<file path="config.mk">
export PLATFORM = asap7
export DESIGN_NAME = bat_program_loader
export DESIGN_NICKNAME = d
export VERILOG_FILES = /design/src/rtl/bat_program_loader.sv
export SDC_FILE = /design/constraint.sdc
export NUM_CORES = 1
export LEC_CHECK = 0
export ABC_AREA = 1
export BUFFER_PORTS_ARGS = -buffer_cell BUFx2_ASAP7_75t_R
export CAP_MARGIN = 30
export CORE_ASPECT_RATIO = 0.6
export CORE_MARGIN = 2
export CORE_UTILIZATION = 35
export CORNER = TC
export DETAILED_ROUTE_END_ITERATION = 16
export PLACE_DENSITY = 0.67
export SLEW_MARGIN = 10
export SYNTH_ARGS = -nofsm -noshare
export SYNTH_HDL_FRONTEND = slang
export SYNTH_SLANG_ARGS = --single-unit
</file>
<file path="constraint.sdc">
# times in ps, capacitances in fF
create_clock -name CLK -period 350 [get_ports CLK]
set_input_delay 17.5 -clock CLK [delete_from_list [all_inputs] [get_ports CLK]]
set_output_delay 17.5 -clock CLK [all_outputs]
set_load 3 [all_outputs]
</file>
<file path="src/rtl/bat_program_loader.sv">
// BatAmateur program loader: parses a segmented image from a valid/ready stream,
// writes each segment through a dedicated memory port and holds the CPU halted until the terminator.
module bat_program_loader #(
   parameter int DATA_WIDTH    = 16,
   parameter int ADDRESS_WIDTH = 16
) (
   input  logic                     CLK,
   input  logic                     RESET_N,
   input  logic                     START,
   input  logic [DATA_WIDTH-1:0]    IN_DATA,
   input  logic                     IN_VALID,
   output logic                     IN_READY,
   output logic                     MEM_WE,
   output logic [ADDRESS_WIDTH-1:0] MEM_ADDRESS,
   output logic [DATA_WIDTH-1:0]    MEM_DATA,
   output logic                     HALT,
   output logic [ADDRESS_WIDTH-1:0] ENTRY_ADDRESS,
   output logic                     DONE,
   output logic                     ERROR,
   output logic [DATA_WIDTH-1:0]    WORDS_LOADED
);

   typedef enum logic [2:0] {
      S_IDLE,
      S_GET_ADDR,
      S_GET_COUNT,
      S_DATA,
      S_GET_CSUM,
      S_RUN,
      S_ERROR
   } state_t;

   state_t                   state;
   logic [ADDRESS_WIDTH-1:0] ptr;
   logic [DATA_WIDTH-1:0]    remaining;
   logic [DATA_WIDTH-1:0]    sum;
   logic [ADDRESS_WIDTH-1:0] hdr_addr;
   logic [DATA_WIDTH-1:0]    csum_total;
   logic                     xfer;

   // Header address words are truncated (or zero-extended) to the memory address width.
   generate
      if (ADDRESS_WIDTH <= DATA_WIDTH) begin : g_addr_trunc
         assign hdr_addr = IN_DATA[ADDRESS_WIDTH-1:0];
      end else begin : g_addr_ext
         assign hdr_addr = {{(ADDRESS_WIDTH-DATA_WIDTH){1'b0}}, IN_DATA};
      end
   endgenerate

   assign IN_READY   = (state == S_GET_ADDR) || (state == S_GET_COUNT) ||
                       (state == S_DATA)     || (state == S_GET_CSUM);
   assign xfer       = IN_VALID && IN_READY;
   assign csum_total = sum + IN_DATA;

   always_ff @(posedge CLK or negedge RESET_N) begin
      if (!RESET_N) begin
         state         <= S_IDLE;
         ptr           <= '0;
         remaining     <= '0;
         sum           <= '0;
         MEM_WE        <= 1'b0;
         MEM_ADDRESS   <= '0;
         MEM_DATA      <= '0;
         HALT          <= 1'b1;
         ENTRY_ADDRESS <= '0;
         DONE          <= 1'b0;
         ERROR         <= 1'b0;
         WORDS_LOADED  <= '0;
      end else begin
         MEM_WE <= 1'b0;
         case (state)
            S_IDLE, S_RUN, S_ERROR: begin
               if (START) begin
                  state        <= S_GET_ADDR;
                  HALT         <= 1'b1;
                  DONE         <= 1'b0;
                  ERROR        <= 1'b0;
                  WORDS_LOADED <= '0;
               end
            end
            S_GET_ADDR: begin
               if (xfer) begin
                  ptr   <= hdr_addr;
                  sum   <= '0;
                  state <= S_GET_COUNT;
               end
            end
            S_GET_COUNT: begin
               if (xfer) begin
                  remaining <= IN_DATA;
                  if (IN_DATA == '0) begin
                     // Terminator: its address word is the entry point.
                     ENTRY_ADDRESS <= ptr;
                     HALT          <= 1'b0;
                     DONE          <= 1'b1;
                     state         <= S_RUN;
                  end else begin
                     state <= S_DATA;
                  end
               end
            end
            S_DATA: begin
               if (xfer) begin
                  MEM_WE       <= 1'b1;
                  MEM_ADDRESS  <= ptr;
                  MEM_DATA     <= IN_DATA;
                  ptr          <= ptr + ADDRESS_WIDTH'(1);
                  sum          <= csum_total;
                  remaining    <= remaining - DATA_WIDTH'(1);
                  WORDS_LOADED <= WORDS_LOADED + DATA_WIDTH'(1);
                  if (remaining == DATA_WIDTH'(1))
                     state <= S_GET_CSUM;
               end
            end
            S_GET_CSUM: begin
               if (xfer) begin
                  if (csum_total == '0) begin
                     state <= S_GET_ADDR;
                  end else begin
                     ERROR <= 1'b1;
                     state <= S_ERROR;
                  end
               end
            end
            default: state <= S_IDLE;
         endcase
      end
   end

endmodule
</file>
==> reports/results.ini <==
[finish]
area_growth_pct = 22.7
instances_no_fill = 1203
drive_gt1_frac = 0.257
antenna_cells = 0
fin_nets = 1111
mostFrequentLayoutCells = INVx1 (164), DFFASRHQNx1 (119), TIEHIx1 (119)
layout_commonest_cell = INVx1

[synthesis]
netlist.area_leader.share = 0.414
syn_area_um2 = 109
ys_seq_elements = 119
ys_warn_count = 1
postSynthAreaPerCell_um2 = 0.131
synth_cell_types = 38
ys_seq_area_frac = 0.414
syn_inst = 833
synth-main-ff-cell = DFFASRHQNx1
ys_async_sr_fraction = 1.00
synth_area_leaders = DFFASRHQNx1 (41%), NOR2x1 (9.2%), AO21x1 (6.7%)
synth_top_area_cell = DFFASRHQNx1

[placed_design]
dp_hpwl_mm = 2.00
place_congestion = 0.579
dp.cells = 1150
port_buffers = 88
post-place-ws_ps = 0.727

[setup_path]
path_cells = INVx2 > FAx1 > NOR2x1 > OAI21x1 > INVx1 > NAND3x1 > INVx1 > OAI21x1 > NAND2x1 > NOR2x1 > NAND2x1 > NOR2x1 > NAND3x1 > AOI21x1
worst_path_largest_cell_delay_ps = 62
arrival_ps = 400
startpoint_type = flip-flop
r2r_slack_ps = 6
crit_top_cell = NOR2x1
worstSetupEndpointType = flip-flop
cp_num_buf_inv = 3
path_class = reg -> reg
crit_family = simple AND/OR/NAND/NOR gates
crit_slowest_cell = DFFASRHQNx1
critPathMaxFanout = 4
worstPathRequired_ps = 406

[die]
die_w_um = 26.8
die_h_um = 17.7
num_rows = 50
initial_utilization = 0.356
die_area_um2 = 473
core_um2 = 306
pin_count = 89

[grt]
grt_max_degree = 73
grt-ovfl-total = 0
grt_pass1_vias = 7243
grt_pass1_wl_mm = 4.04
grtUsageTotal = 0.0687

[worst_hold_path]
hold_class = in -> reg

[cts]
htree_num_levels = 4
clkTransAtPathRegs_ps = 12
cts.sinks = 119
clk_latency_ps = 79
cts_tree = built
clk_path_buf_depth = 2
cts_buffers = 17
clock-root-buffer = BUFx8

[power]
leakage_uw = 0.0980
seqPwrFrac = 0.272
power_frac_clock = 0.241
vdd_drop_max_mv = 5.38
switching_power_uw = 1020
p_int_uw = 1430
power_density_nw_per_um2 = 18300
share_comb_of_total_power = 0.487
p_sw_frac = 0.416

[flow_run]
maxCapViolations = 0

[sta]
finalSetupViolCount = 0
hold_viol = 0
rsz0062_at_grt = yes
worst_pin_slew_ps = 229
finalCritPeriodShare = 0.984
slew_violations = 0
setup_slack_ps = 5.74
relSlewSlack = 0.285
fin_crit_ps = 344
timing.fmax_ghz = 2.90
tns_ps = 0
finClkSkew_ps = 6.20

[routing]
route.detailed.drc = 0
via_per_inst = 6.80
avgRoutedWirePerCell_um = 2.17
drtPass1Iterations = 4
num_vias = 8179
drt.antenna.violating_nets = 0
drt_iter0_drc = 182
wl_mm = 2.61

[outcome]
status = finished, final reports clean

==> area by class of cell <==
type / count / area, µm²
Clock buffer: 20 / 5.86
Timing Repair Buffer: 151 / 12.0
Multi-Input combinational cell: 511 / 53.9
Tap cell: 100 / 2.92
Fill cell: 1624 / 173
Sequential cell: 119 / 45.1
Inverter: 171 / 7.60
Clock inverter: 12 / 1.14
Tie cell: 119 / 5.21
==> layer usage <==
metal,wire length [µm],up-vias,global-route usage
M6,0,0,0
M2,1090,4531,0.172
M7,0,-,0
M4,317,84,0.0304
M3,1130,498,0.120
M5,70,0,0.0151
M1,-,3066,-
==> state kept, by name, indices dropped and copies added (netlist names) <==
register       cells
ENTRY_ADDRESS     16
MEM_ADDRESS       16
MEM_DATA          16
WORDS_LOADED      16
ptr               16
remaining         16
sum               16
state              3
DONE               1
ERROR              1
HALT               1
MEM_WE             1
==> worst reg2reg max path, stage by stage, from the launching register on <==
cell	delay, ps
DFFASRHQNx1	62
INVx2	15
FAx1	41
NOR2x1	21
OAI21x1	28
INVx1	19
NAND3x1	21
INVx1	14
OAI21x1	15
NAND2x1	19
NOR2x1	17
NAND2x1	12
NOR2x1	14
NAND3x1	11
AOI21x1	13
==> repair_timing <==
action	CTS	global route
setup endpoints to repair	4	6
pin swaps	11	10
setup buffers	1	5
hold buffers	15	0
gates resized for setup	0	4
hold endpoints to repair	59	0
==> power by group through the flow <==
stage                     Clock [µW]  Sequential, µW  Combinational, µW
after floorplan                    0             659                944
after global placement             0             668               1170
after detailed placement           0             670               1170
after CTS                        596             663               1180
after global routing             613             673               1250
final                            588             664               1190
==> kinds of logic after synthesis <==
| group | count (synthesis) | synth area share |
|---|---|---|
| DFF | 119 | 0.414 |
| adders and majority gates | 1 | 0.00187 |
| xor gates and xnor gates | 28 | 0.0412 |
| buffers and inverters | 202 | 0.0915 |
| and+or+nand+nor | 249 | 0.218 |
| other | 1 | 0.000401 |
| AOI/OAI and AO/OA | 233 | 0.233 |
==> Yosys cell counts, types with 3 or more instances <==
cell type	count
OA22x2	3
AOI22x1	15
INVx2	3
NOR2x1	114
XNOR2x2	7
AND5x1	4
OR3x1	8
NAND3x1	9
NAND2x1	51
INVx1	167
OAI21x1	37
NOR2x2	3
BUFx3	4
XOR2x2	21
OA21x2	34
AOI21x1	28
AO32x1	7
AND4x1	9
BUFx2	25
AO21x1	84
DFFASRHQNx1	119
AND2x2	18
AO22x1	13
OAI22x1	8
AND3x1	25
NOR3x1	3
==> path summary, 6_finish.rpt <==
check	from	endpoint	cells past startpoint
min	IN_DATA[10]	MEM_DATA[10]	4
min reg2reg	sum[15]	sum[15]	1
max in group asynchronous	RESET_N	sum[13]	5
min in group asynchronous	RESET_N	HALT	5
max	sum[1]	state[0]	14
max reg2reg	sum[1]	state[0]	14
==> per-stage QoR <==
stage	hold slack, ps	utilization	area (µm²)	total power, µW
after floorplan	-9.17	-	114	1600
after global placement	44.4	0.408	125	1840
after detailed placement	46.5	0.408	125	1840
after CTS	0.856	0.435	133	2440
after global routing	3.48	0.437	134	2540
final	5.00	0.437	134	2440
No activity file was read; power rests on OpenSTA's default activity.
